[src/rtl/puf_pkg.sv]
// puf_pkg: shared types and constants for the RO PUF sequencer.
//   state_t    - sequencer states (IDLE, CLEAR, RUN, DONE)
//   CHALL_STEP - increment applied to the challenge for each successive bit
//   vote_cnt_t - 2-bit counter type used by the majority-vote build
//                (PUF_MAJORITY_EN)
package puf_pkg;

    typedef enum logic [1:0] {
        IDLE  = 2'd0,
        CLEAR = 2'd1,
        RUN   = 2'd2,
        DONE  = 2'd3
    } state_t;

    // Adds one to both mux-select nibbles of the challenge at once.
    localparam logic [7:0] CHALL_STEP = 8'h11;

    typedef logic [1:0] vote_cnt_t;

endpackage

[src/rtl/puf_wait_timer.sv]
// puf_wait_timer: loadable down-counter with an expire flag.
//   clk, rst_n - clock, asynchronous active-low reset (count returns to 0)
//   load       - load load_val (takes priority over dec)
//   load_val   - value to load; the counter expires load_val+1 cycles later
//   dec        - decrement by one, saturating at zero
//   expired    - high while the count is zero
module puf_wait_timer #(
    parameter int W = 10
) (
    input  logic         clk,
    input  logic         rst_n,
    input  logic         load,
    input  logic [W-1:0] load_val,
    input  logic         dec,
    output logic         expired
);

    logic [W-1:0] cnt_q;
    logic [W-1:0] cnt_d;

    always_comb begin
        cnt_d = cnt_q;
        if (load) begin
            cnt_d = load_val;
        end else if (dec && (cnt_q != '0)) begin
            cnt_d = cnt_q - W'(1);
        end
    end

    always_ff @(posedge clk or negedge rst_n) begin
        if (!rst_n) begin
            cnt_q <= '0;
        end else begin
            cnt_q <= cnt_d;
        end
    end

    assign expired = (cnt_q == '0);

endmodule

[src/rtl/puf_ctrl.sv]
// puf_ctrl: sequencer around a single-bit RO PUF cell. Generates N_BITS
// challenges from a seed (seed + 8'h11*i), drives the cell through a
// CLEAR (puf_rst held SETTLE_CYC cycles) then RUN (puf_en) phase for each,
// and shifts the response bits into an N_BITS-wide word.
//
// Optional build macro: PUF_MAJORITY_EN - each challenge is evaluated three
// times and the majority of the three results is stored (a timed-out
// evaluation counts as 0).
//
// Ports:
//   clk, rst_n   - clock, asynchronous active-low reset
//   start, seed  - begin a run (sampled only in IDLE) with the given base challenge
//   puf_chall    - challenge to the cell
//   puf_rst      - synchronous clear to the cell (high outside RUN)
//   puf_en       - ring-oscillator enable (high only in RUN)
//   puf_resp     - response bit from the cell
//   puf_finish   - race-complete flag from the cell
//   resp_word    - last completed response word (first challenge in the MSB)
//   busy         - high in any state except IDLE
//   done         - one-cycle pulse in DONE; resp_word takes the new word at its end
//   timeout_err  - sticky: some evaluation of the last run timed out
module puf_ctrl
    import puf_pkg::*;
#(
    parameter int N_BITS      = 8,
    parameter int SETTLE_CYC  = 4,
    parameter int TIMEOUT_CYC = 1023
) (
    input  logic              clk,
    input  logic              rst_n,
    input  logic              start,
    input  logic [7:0]        seed,
    output logic [7:0]        puf_chall,
    output logic              puf_rst,
    output logic              puf_en,
    input  logic              puf_resp,
    input  logic              puf_finish,
    output logic [N_BITS-1:0] resp_word,
    output logic              busy,
    output logic              done,
    output logic              timeout_err
);

    localparam int TMAX = (TIMEOUT_CYC > SETTLE_CYC) ? TIMEOUT_CYC : SETTLE_CYC;
    localparam int TW   = $clog2(TMAX + 1);
    localparam int IW   = (N_BITS > 1) ? $clog2(N_BITS) : 1;

    localparam logic [TW-1:0] SETTLE_LOAD  = TW'(SETTLE_CYC - 1);
    localparam logic [TW-1:0] TIMEOUT_LOAD = TW'(TIMEOUT_CYC - 1);
    localparam logic [IW-1:0] LAST_IDX     = IW'(N_BITS - 1);

    state_t            state_q, state_d;
    logic [7:0]        seed_q, seed_d;
    logic [IW-1:0]     idx_q, idx_d;
    logic [N_BITS-1:0] sreg_q, sreg_d;
    logic [N_BITS-1:0] resp_word_q, resp_word_d;
    logic              timeout_err_q, timeout_err_d;

    logic              tmr_load;
    logic              tmr_dec;
    logic [TW-1:0]     tmr_val;
    logic              tmr_exp;

    logic              eval_end;
    logic              eval_bit;
    logic              commit;
    logic              store_bit;
    logic [7:0]        idx_ext;

`ifdef PUF_MAJORITY_EN
    vote_cnt_t         vote_q, vote_d;
    vote_cnt_t         ones_q, ones_d;
    vote_cnt_t         ones_sum;
`endif

    puf_wait_timer #(
        .W (TW)
    ) u_timer (
        .clk      (clk),
        .rst_n    (rst_n),
        .load     (tmr_load),
        .load_val (tmr_val),
        .dec      (tmr_dec),
        .expired  (tmr_exp)
    );

    // An evaluation ends on finish or on timer expiry; finish wins a tie,
    // and a timed-out evaluation yields 0.
    assign eval_end = (state_q == RUN) && (puf_finish || tmr_exp);
    assign eval_bit = puf_finish & puf_resp;

`ifdef PUF_MAJORITY_EN
    // vote_q counts completed evaluations of the current challenge (0..2);
    // the bit is committed on the third.
    assign ones_sum  = ones_q + vote_cnt_t'(eval_bit);
    assign commit    = eval_end && (vote_q == 2'd2);
    assign store_bit = (ones_sum >= 2'd2);
`else
    assign commit    = eval_end;
    assign store_bit = eval_bit;
`endif

    always_comb begin
        state_d       = state_q;
        seed_d        = seed_q;
        idx_d         = idx_q;
        sreg_d        = sreg_q;
        resp_word_d   = resp_word_q;
        timeout_err_d = timeout_err_q;
        tmr_load      = 1'b0;
        tmr_dec       = 1'b0;
        tmr_val       = SETTLE_LOAD;
`ifdef PUF_MAJORITY_EN
        vote_d        = vote_q;
        ones_d        = ones_q;
`endif
        case (state_q)
            IDLE: begin
                if (start) begin
                    seed_d        = seed;
                    idx_d         = '0;
                    sreg_d        = '0;
                    timeout_err_d = 1'b0;
                    tmr_load      = 1'b1;
                    state_d       = CLEAR;
`ifdef PUF_MAJORITY_EN
                    vote_d        = '0;
                    ones_d        = '0;
`endif
                end
            end
            CLEAR: begin
                if (tmr_exp) begin
                    tmr_load = 1'b1;
                    tmr_val  = TIMEOUT_LOAD;
                    state_d  = RUN;
                end else begin
                    tmr_dec = 1'b1;
                end
            end
            RUN: begin
                if (eval_end) begin
                    if (!puf_finish) begin
                        timeout_err_d = 1'b1;
                    end
                    // Default: back to CLEAR for the next evaluation.
                    tmr_load = 1'b1;
                    state_d  = CLEAR;
`ifdef PUF_MAJORITY_EN
                    vote_d   = vote_q + 2'd1;
                    ones_d   = ones_sum;
`endif
                    if (commit) begin
                        sreg_d = N_BITS'({sreg_q, store_bit});
`ifdef PUF_MAJORITY_EN
                        vote_d = '0;
                        ones_d = '0;
`endif
                        if (idx_q == LAST_IDX) begin
                            tmr_load = 1'b0;
                            state_d  = DONE;
                        end else begin
                            idx_d = idx_q + IW'(1);
                        end
                    end
                end else begin
                    tmr_dec = 1'b1;
                end
            end
            DONE: begin
                resp_word_d = sreg_q;
                state_d     = IDLE;
            end
            default: begin
                state_d = IDLE;
            end
        endcase
    end

    always_ff @(posedge clk or negedge rst_n) begin
        if (!rst_n) begin
            state_q       <= IDLE;
            seed_q        <= '0;
            idx_q         <= '0;
            sreg_q        <= '0;
            resp_word_q   <= '0;
            timeout_err_q <= 1'b0;
`ifdef PUF_MAJORITY_EN
            vote_q        <= '0;
            ones_q        <= '0;
`endif
        end else begin
            state_q       <= state_d;
            seed_q        <= seed_d;
            idx_q         <= idx_d;
            sreg_q        <= sreg_d;
            resp_word_q   <= resp_word_d;
            timeout_err_q <= timeout_err_d;
`ifdef PUF_MAJORITY_EN
            vote_q        <= vote_d;
            ones_q        <= ones_d;
`endif
        end
    end

    // Challenge is a pure function of the latched seed and index, so it reads
    // 0 out of reset and stays stable through CLEAR and RUN.
    assign idx_ext     = 8'(idx_q);
    assign puf_chall   = seed_q + (CHALL_STEP * idx_ext);

    assign puf_en      = (state_q == RUN);
    assign puf_rst     = (state_q != RUN);
    assign busy        = (state_q != IDLE);
    assign done        = (state_q == DONE);
    assign resp_word   = resp_word_q;
    assign timeout_err = timeout_err_q;

endmodule

[config.mk]
export PLATFORM = asap7
export DESIGN_NAME = puf_ctrl
export DESIGN_NICKNAME = d
export VERILOG_FILES = /design/src/rtl/puf_pkg.sv /design/src/rtl/puf_wait_timer.sv /design/src/rtl/puf_ctrl.sv
export SDC_FILE = /design/constraint.sdc
export NUM_CORES = 1
export LEC_CHECK = 0
export ABC_AREA = 1
export BUFFER_PORTS_ARGS = -buffer_cell BUFx2_ASAP7_75t_R
export CORE_UTILIZATION = 50
export CORNER = TC
export DETAILED_ROUTE_END_ITERATION = 6
export PLACE_DENSITY_LB_ADDON = 0.25
export SLEW_MARGIN = 25
export SYNTH_ARGS = -nofsm -noshare
export SYNTH_HDL_FRONTEND = slang
export SYNTH_SLANG_ARGS = --single-unit
[constraint.sdc]
# times in ps, capacitances in fF
create_clock -name clk -period 530 [get_ports clk]
set_clock_uncertainty 5 [all_clocks]
set_input_delay 26.5 -clock clk [delete_from_list [all_inputs] [get_ports clk]]
set_output_delay 26.5 -clock clk [all_outputs]
set_load 2 [all_outputs]
==> results of run 1 <==
stage by stage:
step	setup WS (ps)	power [W]	cells	cell area [sq um]	hold slack (ps)
6_report	147	0.000533	409	44.2	7.72
5_1_grt	130	0.000557	409	44.2	2.88
4_1_cts	143	0.000537	409	44.2	5.91
3_5_place_dp	183	0.000475	382	41.8	46.2
3_3_place_gp	189	0.000472	382	41.8	46.0
2_1_floorplan	230	0.000439	295	38.8	0.337
metal layers:
layer / wire length [microns] / global-route usage (%)
M2: 215 / 14.6
M3: 288 / 13.8
M5: 13 / 1.36
M4: 35 / 2.32
M6: 0 / 0
M7: 0 / 0
power groups by stage:
stage | Combinational, W | Clock [W] | Sequential [W]
floorplan | 0.000291 | 0 | 0.000148
global placement | 0.000317 | 0 | 0.000155
detailed placement | 0.000319 | 0 | 0.000156
CTS | 0.000322 | 0.0000617 | 0.000153
global route | 0.000338 | 0.0000639 | 0.000156
finish | 0.000320 | 0.0000604 | 0.000153
path summary, 6_finish.rpt:
kind	startpoint	endpoint	slack, ps	depth (start not counted)
setup / recovery	idx_q[0]$_DFFE_PN0P_	puf_chall[6]	147	8
hold / removal	start	state_q[1]$_DFFE_PN0P_	8	3
setup reg to reg	state_q[0]$_DFFE_PN0P_	u_timer.cnt_q[0]$_DFFE_PN0P_	175	6
hold reg to reg	sreg_q[7]$_DFFE_PN0P_	sreg_q[7]$_DFFE_PN0P_	54	1
max in group asynchronous	rst_n	seed_q[4]$_DFFE_PN0P_	469	2
min in group asynchronous	rst_n	resp_word[3]$_DFFE_PN0P_	9	2
worst register-to-register path: stages, from the launching register on:
cell,delay [ps]
DFFASRHQNx1,91
NAND2x2,51
INVx2,28
AO21x1,32
NAND2x1,69
XOR2x2,44
AO21x1,19
placed cells by master (no fill, tap or decap):
cell type	n
BUFx2	57
DFFASRHQNx1	40
TIEHIx1	40
INVx1	35
NOR2x1	31
NAND2x1	26
AO21x1	26
OAI21x1	25
XOR2x2	17
AOI21x1	9
NAND3x1	8
OA21x2	5
NAND2x2	4
NOR2x2	4
AND3x1	3
OR2x2	2
INVx2	2
XNOR2x2	2
AND2x2	2
NAND3x2	2
FAx1	2
BUFx10	2
INVx3	1
AND2x4	1
BUFx8	1
flip-flops by register name, summed over array words and instances, names as in the netlist:
name / cells
seed_q: 8
sreg_q: 8
idx_q: 3
u_timer.cnt_q: 10
state_q: 2
timeout_err: 1
resp_word: 8
kinds of logic after synthesis:
logic type / count (synthesis)
xor gates and xnor gates: 19
other: 1
AOI/OAI and AO/OA: 65
and+or+nand+nor: 83
DFF: 40
adders and majority gates: 2
buffers and inverters: 46
repair_timing:
item / 4_1_cts / 5_1_grt
hold endpoints to repair: 35 / 0
hold buffers: 19 / 0
setup buffers: 0 / 0
layout make-up:
cell class	instances	area [sq um]	share of cell area, %
Clock buffer	8	0.948	2.15
Inverter	38	1.72	3.90
Multi-Input combinational cell	169	19.0	43.0
Sequential cell	40	15.2	34.3
Tap cell	62	1.81	4.09
Tie cell	40	1.75	3.96
Timing Repair Buffer	52	3.79	8.58
==> impl_results.md, run 1 <==
* Outcome: finished clean
* Dominant cells by area after synthesis: DFFASRHQNx1 (41%), OAI21x1 (7.9%), XOR2x2 (7.3%)
* Std-Cell Rows at 31
* Synthesized flop and latch total at 40
* Endpoints failing setup at 0
* Clock Latency Late Sink at 53 ps
* Cell Pwr Density at 12,100 nW/um^2
* Die area at approximately 110 sq um
* WL final at roughly 550 microns
* Core area at approximately 72 sq um
* Worst hold path class: in2reg
* Most instantiated library cell after synthesis: DFFASRHQNx1
* Vias in the first global route at roughly 2.3k
* Adder-Cell Fraction of Synth Area at 1.10%
* Die width at 10.6 microns
* Worst-path cell chain: NOR2x1 -> FAx1 -> INVx1 -> NAND2x1 -> AO21x1 -> AO21x1 -> XNOR2x2 -> BUFx2
* Port bufs at 33
* Primary FF master, synth: DFFASRHQNx1
* Sw power at about 0.00024 W
* Sequential power share at about 29%
* Vias/cell at roughly 5.6
* Total clock sinks at 40
* WP buf/inv at 2
* Max-cap violations at 0
* DRT Pass-1 Iters at 3
* YS warnings at 1
* Crit-path slowest cell: DFFASRHQNx1
* Final period utilization at between 70% and 80%
* Final slew viol count at 0
* Boundary Pins at 34
* Final setup TNS at 0 ps
* Switch share at approximately 45%
* Post-synthesis sequential area ratio at 40.9%
* Max VDD drop at around 3.7 mV
* Grt total ovfl at 0
* Crit-path max cell delay at about 94 ps
* F_max at approximately 2.6 GHz
* Post-synthesis compound-gate area fraction at 18.2%
* Leakage power at slightly below 30 nW
* Arrival @ worst endpoint at between 300 and 400 ps
* CTS tree: done
* Top delay family on crit path: flip-flops
* Clock transition at path regs at 36 ps
* Vias at 2,290
* P&R area growth vs syn at 19.0%
* Root Driver: BUFx2
* Worst path required time at approximately 500 ps
* Post-synth top area share at between 40% and 50%
* Cell accounting for the most synthesized area: DFFASRHQNx1
* Share of cells above drive strength 1 at 29.4%
* Worst slew margin at 44.5%
* Main combinational cell family by area after synthesis: simple AND/OR/NAND/NOR gates
* XOR/XNOR Fraction of Synth Area at around 8.2%
* Post-DRT Antenna Nets at 0
* Post-cts gate resize count at 0
* WL/cell at approximately 1.3 microns
* Final Hold Fails at 0
* Critical Path End Type: output pin
* Clock power share at 11.3%
* Synthesized cell area at between 30 and 40 sq um
* H-tree levels at 2
* First-pass GRT wire length at 974 microns
* Slew @ Worst Pin at 178 ps
* Synth top cells by count: DFFASRHQNx1 (40), INVx1 (35), NOR2x1 (31)
* Critical Path Most Common Cell: AO21x1
* DRC at 0
* Initial Utilization at 51.6%
* Num CTS Buffers at 5
* Startpoint types: flip-flop
* Comb pwr share at approximately three fifths
* Die Y at between 10 and 15 microns
* All-Layer GR Usage at 6.59%
* Crit path kind: reg2out
* Internal Power at slightly below 0.0003 W
* Fillers at a little under 400
* DP Wirelength at around 410 microns
* Avg Inst Size Synth at ~0.14 sq um
* Simple-gate share of the synthesized area at approximately a quarter
* Fin crit period at between 300 and 400 ps
* GP Congestion at between 0.5 and 0.6
* Critical-path maximum fanout at 7
* Unique cell type count in the Yosys netlist at 26
* Clk buf depth at 2
* Largest net degree at the start of global routing at 41
* Fin util at between 60% and 70%
* 1st-iter DRT viols at 51
* Post-synth ARST share at 100%
* RSZ-0062 raised after global routing: false
* N_diodes at 0
* # nets final at 361
* Syn Inst Count at between 200 and 300
Power figures use the tool's default switching activity.
==> run 2, diff against run 1 <==
--- a/config.mk
+++ b/config.mk
@@ -5,7 +5,7 @@
 export SDC_FILE = /design/constraint.sdc
 export NUM_CORES = 1
 export LEC_CHECK = 0
-export ABC_AREA = 1
+export ABC_AREA = 0
 export BUFFER_PORTS_ARGS = -buffer_cell BUFx2_ASAP7_75t_R
 export CORE_UTILIZATION = 50
 export CORNER = TC
==> constraint.sdc (replaced) <==
# times in ps, capacitances in fF
create_clock -name clk -period 330 [get_ports clk]
set_clock_uncertainty 5 [all_clocks]
set_input_delay 16.5 -clock clk [delete_from_list [all_inputs] [get_ports clk]]
set_output_delay 16.5 -clock clk [all_outputs]
set_load 2 [all_outputs]
==> run 2 against run 1 <==
The flow now finishes with violations (hold timing, setup timing). Sequential power grew 50%. Via count grew 0.44%. Worst setup slack got worse by 180 ps. Global-route usage up 1.1 points. Sequential cell count stayed put. Highest routed layer unchanged. Final cell count fell by 6.1%. Clock power up 42%. Clock-buffer cell count fell by 1. Non-clock buffer count grew 20. Hold slack lost 12 ps. Core utilization increased by 4.9 points. Power is 30% higher.
==> impl_results.md, run 2 <==
* Synth top cells by count: DFFASRHQNx1 (40), INVx1 (25), AO21x1 (16)
* Total clock sinks at 40 (unchanged)
* Max reg flops at 10 (unchanged)
* Critical Path Most Common Cell: MAJx2
* Grt M2 use at 15.8% (+1.2 points)
* Post-synth top area share at 46.6% (+5.7 points)
* DP Wirelength at 410 microns (+0.47%)
* Unique cell type count in the Yosys netlist at 32 (+23%)
* DRC at 0 (unchanged)
* Clock transition at path regs at 40 ps (+4 ps)
* F_max at 2.74 GHz
* Comb pwr share at 54.6% (-5.3 points)
* Share of cells above drive strength 1 at 39.9% (+10 points)
* Cell accounting for the most synthesized area: DFFASRHQNx1
* Worst path required time at 309 ps (-190 ps)
* 1st-iter DRT viols at 41 (-20%)
* # nets final at 340 (-5.8%)
* Final worst slack at -35.1 ps (-182 ps)
* Cell Pwr Density at 16,700 nW/um^2 (+39%)
* RSZ-0062 raised after global routing: true
* Endpoints failing setup at 3 (+3)
* Boundary Pins at 34 (unchanged)
* Synthesized cell area at 32.5 sq um (-12%)
* YS warnings at 1 (unchanged)
* M3 wire length at 308 microns (+6.9%)
* Post-synth ARST share at 100% (unchanged)
* Clk buf depth at 2 (unchanged)
* Final Hold Fails at 8 (+8)
* Std-Cell Rows at 29 (-6.5%)
* R2R Setup Slk at 19 ps (-156 ps)
* RR Endpoint: u_timer.cnt_q[9]$_DFFE_PN0P_
* Top delay family on crit path: adder cells
* Leakage power at 30.0 nW (+2.5%)
* Die Y at 10.1 microns (-5.2%)
* Dominant cells by area after synthesis: DFFASRHQNx1 (47%), OA21x2 (4.7%), AO21x1 (4.3%)
* Most flop-heavy register: u_timer.cnt_q
* Critical-path maximum fanout at 3 (-4)
* Vias at 2,300 (+0.44%)
* GR Util M3 at 16.4% (+2.7 points)
* Sequential power share at 33.1% (+4.4 points)
* Grt peak-use layer: M3
* WL/cell at 1.53 microns (+13%)
* Syn Inst Count at 218 (-15%)
* Internal Power at 0.000424 W (+44%)
* Port bufs at 33 (unchanged)
* All-Layer GR Usage at 7.71% (+1.1 points)
* Post-synthesis sequential area ratio at 46.6% (+5.7 points)
* Worst slew margin at 43.8% (-0.70 points)
* Worst-path cell chain: NOR2x1 -> FAx1 -> MAJx2 -> OA31x2 -> MAJx2 -> OR2x2 -> XNOR2x2 -> BUFx3
* Die area at 101 sq um (-10%)
* Most frequent cells in the layout: BUFx2 (58), DFFASRHQNx1 (40), TIEHIx1 (40)
* Crit path kind: reg2out
* Wire length on M4 at 56 microns (+60%)
* P&R area growth vs syn at 27.7%
* Arrival @ worst endpoint at 344 ps (-8 ps)
* Fin crit period at roughly 370 ps
* Commonest non-fill, non-tap cell in the layout: BUFx2
* Max-cap violations at 0 (unchanged)
* Startpoint types: flip-flop
* Post-DRT Antenna Nets at 0 (unchanged)
* Crit-path max cell delay at 68 ps (-25 ps)
* Worst hold path class: in2async
* N_diodes at 0 (unchanged)
* First-pass GRT wire length at 1.00 mm (+2.7%)
* Primary FF master, synth: DFFASRHQNx1
* Clock power share at 12.4% (+1.1 points)
* M4 usage in global routing at 2.51% (+0.19 points)
* Root Driver: BUFx2
* H-tree levels at 2 (unchanged)
* Largest net degree at the start of global routing at 41 (unchanged)
* Most instantiated library cell after synthesis: DFFASRHQNx1
* Num CTS Buffers at 5 (unchanged)
* GP Congestion at 0.523 (+0.56%)
* Placed cell areas at 38.5 sq um (-8.0%)
* Final slew viol count at 0 (unchanged)
* Clock Latency Late Sink at 56 ps (+3 ps)
* WHS at -4.55 ps (-12.3 ps)
* DRT Pass-1 Iters at 3 (unchanged)
* M2 WL at 199 microns (-7.4%)
* Vias/cell at 5.99 (+7.0%)
* Fin area at 41.6 sq um (-5.9%)
* Crit-path slowest cell: DFFASRHQNx1
* WP buf/inv at 1 (-1)
* Die width at 10.1 microns (-5.2%)
* Core area at 62.6 sq um (-13%)
* WL final at 588 microns (+6.5%)
* Slew @ Worst Pin at 180 ps (+2.24 ps)
* DP Worst Slack at 20.2 ps (-162 ps)
* Avg Inst Size Synth at 0.149 sq um (+3.0%)
* Critical Path End Type: output pin
* Sw power at 0.000272 W (+14%)
* Grt total ovfl at 0 (unchanged)
* Switch share at 39.0% (-5.8 points)
* R2r startpoint: u_timer.cnt_q[4]$_DFFE_PN0P_
* Synthesized flop and latch total at 40 (unchanged)
* CTS tree: done
* Failing checks: hold timing, setup timing
* Max VDD drop at 3.30 mV (-11%)
* Vias in the first global route at 2,243 (-0.58%)
* Reg2Reg Depth at 5 (-1)
* Final period utilization at 111%
* Initial Utilization at 52.0% (+0.37 points)
* Outcome: finished, violations left
## run 2: changes by cell type after synthesis, moves of 9 or more
cell,change
NOR2x1,-19
OAI21x1,-16
NAND2x1,-15
XOR2x2,-13
AO21x1,-10
INVx1,-10
OA21x2,+10
OR3x1,+9
## run 2: cells by family (layout without fill, tap and decap cells)
kind of cell             after synthesis  in the layout  share of synthesized area [%]
AND/OR/NAND/NOR                       67             67                           19.6
AO/OA/AOI/OAI                         57             57                           19.2
buffers and inverters                 36            105                           5.91
XOR/XNOR                              13             13                           6.45
adder cells (fa/ha/maj)                4              4                           2.06
other                                  1             40                          0.134
flip-flops                            40             40                           46.6
## run 2: power groups by stage
| stage | Sequential [W] | Clock, W | Combinational, W |
|---|---|---|---|
| after floorplan | 0.000231 | 0 | 0.000283 |
| after global placement | 0.000235 | 0 | 0.000357 |
| after detailed placement | 0.000235 | 0 | 0.000360 |
| after CTS | 0.000230 | 0.0000855 | 0.000376 |
| after global routing | 0.000233 | 0.0000899 | 0.000397 |
| final | 0.000230 | 0.0000859 | 0.000379 |
## run 2: layout make-up
type	count	area (sq um)
Clock buffer	7	0.714
Clock inverter	1	0.0729
Fill cell	320	21.0
Inverter	25	1.11
Multi-Input combinational cell	141	15.4
Sequential cell	40	15.2
Tap cell	58	1.69
Tie cell	40	1.75
Timing Repair Buffer	72	5.64
## run 2: what timing repair did
| item | CTS | global route |
|---|---|---|
| endpoints found under the setup margin | 2 | 4 |
| hold buffers | 22 | 1 |
| pin swaps | 4 | 0 |
| setup buffers | 4 | 1 |
| endpoints found under the hold margin | 50 | 1 |
| gates resized for setup | 4 | 2 |
## run 2: worst reg2reg max path, stage by stage, from the launching register on
cell and delay [ps]:
DFFASRHQNx1 78, AND5x2 53, NAND2x2 31, AO21x1 62, AND4x1 42, OA21x2 22
## run 2: how the worst max path moves through the flow
stage,end,startpoint,depth (start not counted)
floorplan,puf_chall[7],idx_q[1]$_DFFE_PN0P_,8
global placement,puf_chall[7],idx_q[1]$_DFFE_PN0P_,8
detailed placement,puf_chall[7],idx_q[1]$_DFFE_PN0P_,8
CTS,puf_chall[7],seed_q[0]$_DFFE_PN0P_,8
global route,puf_chall[7],seed_q[0]$_DFFE_PN0P_,8
finish,puf_chall[7],seed_q[0]$_DFFE_PN0P_,8
## run 2: routing by layer
metal / part of all wire, % / vias up
M4: 9.5 / 24
M1: - / 898
M5: 4.1 / 0
M7: 0 / -
M6: 0 / 0
M3: 52 / 123
M2: 34 / 1255
## run 2: through the flow
step	setup TNS, ps	total power [W]	util [%]	std cells
2_1_floorplan	0	0.000514	-	257
3_3_place_gp	0	0.000592	61.5	348
3_5_place_dp	0	0.000595	61.5	348
4_1_cts	-67.7	0.000692	66.0	382
5_1_grt	-105	0.000720	66.4	384
6_report	-69.1	0.000695	66.4	384
==> run 3, diff against run 2 <==
--- a/config.mk
+++ b/config.mk
@@ -6,10 +6,10 @@
 export NUM_CORES = 1
 export LEC_CHECK = 0
 export ABC_AREA = 0
-export BUFFER_PORTS_ARGS = -buffer_cell BUFx2_ASAP7_75t_R
 export CORE_UTILIZATION = 50
 export CORNER = TC
 export DETAILED_ROUTE_END_ITERATION = 6
+export DONT_BUFFER_PORTS = 1
 export PLACE_DENSITY_LB_ADDON = 0.25
 export SLEW_MARGIN = 25
 export SYNTH_ARGS = -nofsm -noshare
==> constraint.sdc (replaced) <==
# times in ps, capacitances in fF
create_clock -name clk -period 470 [get_ports clk]
set_clock_uncertainty 5 [all_clocks]
set_input_delay 23.5 -clock clk [delete_from_list [all_inputs] [get_ports clk]]
set_output_delay 23.5 -clock clk [all_outputs]
set_load 2 [all_outputs]
==> run 3 against run 2 <==
The run now ends clean. Final cell count down 10%. Clock power down 24%. Sequential share of layout area up 3.1 points. Power down 35%. Sequential power down 27%. Critical path depth down 1. Die area unchanged. Critical endpoint unchanged. Largest cell class unchanged. Largest power group unchanged.
==> impl_results.md, run 3 (synthesis gave the netlist of run 2 again) <==
* R2R Setup Slk at 101 ps (+81 ps)
* End of the worst hold path: timeout_err$_DFFE_PN0P_
* Root Driver: BUFx2
* Clock transition at path regs at 41 ps (about the same)
* Post-cts gate resize count at 0 (-4)
* Num CTS Buffers at 5 (unchanged)
* Final setup TNS at 0 ps (+69.1 ps)
* Vias at 2,126 (-7.6%)
* Worst-path cell chain: NOR2x1 -> FAx1 -> MAJx2 -> OA31x2 -> MAJx2 -> OR2x2 -> XNOR2x2
* Vias/cell at 6.18 (+3.2%)
* Final slew viol count at 0 (unchanged)
* RR Endpoint: sreg_q[0]$_DFFE_PN0P_
* WL/cell at 1.59 microns (+3.7%)
* Non-Filler Instances at 344 (-10%)
* Post-DRT Antenna Nets at 0 (unchanged)
* Startpoint types: flip-flop
* Placed Cells at 305 (-12%)
* Slew @ Worst Pin at 172 ps (-7.63 ps)
* Worst hold path class: in2reg
* # nets final at 300 (-12%)
* R2r startpoint: state_q[0]$_DFFE_PN0P_
* DRT Pass-1 Iters at 4 (+1)
* Port bufs at 0 (-100%)
* Worst path required time at 442 ps (+133 ps)
* Worst slew margin at 46.2% (+2.4 points)
* Initial Utilization at 52.0% (unchanged)
* WL final at 546 microns (-7.1%)
* Core area at 62.6 sq um (unchanged)
* Sw power at 0.000182 W (-33%)
* DP Worst Slack at 124 ps (+104 ps)
* CTS tree: done
* Max reg flops at 10 (unchanged)
* Grt total ovfl at 0 (unchanged)
* Max-cap violations at 0 (unchanged)
* Boundary Pins at 34 (unchanged)
* All-Layer GR Usage at 7.04% (-0.68 points)
* Std-Cell Rows at 29 (unchanged)
* Final Hold Fails at 0 (-8)
* Crit path kind: reg2out
* GP Congestion at 0.503 (-3.7%)
* Placed cell areas at 35.2 sq um (-8.5%)
* Largest net degree at the start of global routing at 41 (unchanged)
* Max VDD drop at 2.27 mV (-31%)
* 1st-iter DRT viols at 40 (-2.4%)
* Cell Pwr Density at 11,900 nW/um^2 (-29%)
* Comb pwr share at 48.8% (-5.8 points)
* Top delay family on crit path: adder cells
* Crit-path max cell delay at 98 ps (+30 ps)
* Leakage power at 25.3 nW (-16%)
* Die area at 101 sq um (unchanged)
* Clock power share at 14.3% (+1.9 points)
* RSZ-0062 raised after global routing: false
* Share of cells above drive strength 1 at 31.1% (-8.8 points)
* Most flop-heavy register: u_timer.cnt_q
* Endpoints failing setup at 0 (-3)
* P&R area growth vs syn at 17.8%
* WP buf/inv at 0 (-1)
* DP Wirelength at 370 microns (-9.7%)
* H-tree levels at 2 (unchanged)
* Hold depth at 4
* Internal Power at 0.000273 W (-36%)
* Critical Path Most Common Cell: MAJx2
* Die Y at 10.1 microns (unchanged)
* Sequential power share at 36.9% (+3.8 points)
* Final period utilization at 85.6%
* HP Start: puf_finish
* CTS Hold Bufs at 31 (+41%)
* Outcome: finished clean
* Arrival @ worst endpoint at 374 ps (+30 ps)
* Fillers at 318 (-0.63%)
* DRC at 0 (unchanged)
* Total clock sinks at 40 (unchanged)
* Critical-path maximum fanout at 10 (+7)
* N_diodes at 0 (unchanged)
* Vias in the first global route at 2,026 (-9.7%)
* Switch share at 40.0% (+0.93 points)
* Crit-path slowest cell: DFFASRHQNx1
* Critical Path End Type: output pin
* Final worst slack at 67.8 ps (+103 ps)
* Fin area at 38.3 sq um (-7.8%)
* Clk buf depth at 2 (unchanged)
* Clock Latency Late Sink at 55 ps (about the same)
* Die width at 10.1 microns (unchanged)
* First-pass GRT wire length at 910 microns (-9.0%)
* Post-CTS Setup Inserts at 0 (-4)
* Most frequent cells in the layout: DFFASRHQNx1 (40), TIEHIx1 (40), BUFx2 (36)
* WHS at 3.47 ps (+8.02 ps)
* Fin crit period at a little over 400 ps
* F_max at 2.49 GHz
* Reg2Reg Depth at 6 (+1)
[run 3: cell types whose count changed in the layout (fill, tap and decap cells not counted)]
cell / previous run / this run
BUFx2: 58 / 36
BUFx8: 2 / 0
BUFx6f: 2 / 0
BUFx3: 17 / 1
INVx5: 0 / 1
INVx3: 1 / 0
INVx1: 24 / 25
INVx2: 1 / 0
BUFx10: 0 / 2
[run 3: through the flow]
step	power [W]	util, %
3_5_place_dp	0.000375	56.2
6_report	0.000454	61.3
4_1_cts	0.000456	61.3
2_1_floorplan	0.000361	-
3_3_place_gp	0.000373	56.2
5_1_grt	0.000471	61.3
[run 3: how the worst max path moves through the flow]
| stage | startpoint | to | slack, ps | cells past startpoint |
|---|---|---|---|---|
| 2_1_floorplan | idx_q[1]$_DFFE_PN0P_ | puf_chall[7] | 157 | 8 |
| 5_1_grt | idx_q[0]$_DFFE_PN0P_ | puf_chall[7] | 52 | 7 |
| 3_3_place_gp | state_q[1]$_DFFE_PN0P_ | sreg_q[7]$_DFFE_PN0P_ | 125 | 6 |
| 4_1_cts | idx_q[0]$_DFFE_PN0P_ | puf_chall[7] | 66 | 7 |
| 6_report | idx_q[0]$_DFFE_PN0P_ | puf_chall[7] | 68 | 7 |
| 3_5_place_dp | state_q[1]$_DFFE_PN0P_ | sreg_q[7]$_DFFE_PN0P_ | 124 | 6 |
[run 3: cell type report]
| cell class | count | area, sq um | share of cell area, % |
|---|---|---|---|
| inverter | 25 | 1.09 | 2.85 |
| sequential | 40 | 15.2 | 39.6 |
| multi-input combinational | 141 | 15.4 | 40.2 |
| clock buffer | 7 | 0.773 | 2.02 |
| tap | 58 | 1.69 | 4.41 |
| tie | 40 | 1.75 | 4.56 |
| timing repair buffer | 32 | 2.35 | 6.12 |
| clock inverter | 1 | 0.102 | 0.266 |
[run 3: routing by layer]
metal,track usage (%),wire length [microns],vias up
M7,0,0,-
M6,0,0,0
M5,2.79,20,0
M4,2.68,49,27
M3,14.5,279,104
M2,14.4,196,1177
M1,-,-,818
[run 3: power by group through the flow]
| stage | logic [W] | clock network [W] | registers (W) |
|---|---|---|---|
| 5_1_grt | 0.000232 | 0.0000686 | 0.000171 |
| 3_5_place_dp | 0.000203 | 0 | 0.000171 |
| 3_3_place_gp | 0.000202 | 0 | 0.000171 |
| 6_report | 0.000222 | 0.0000651 | 0.000168 |
| 2_1_floorplan | 0.000199 | 0 | 0.000162 |
| 4_1_cts | 0.000222 | 0.0000658 | 0.000168 |
[run 3: tightest hold or removal path: cells and delay by family]
kind                   cells  cell delay (ps)
AO/OA/AOI/OAI              1                9
buffers and inverters      2               35
AND/OR/NAND/NOR            1               18
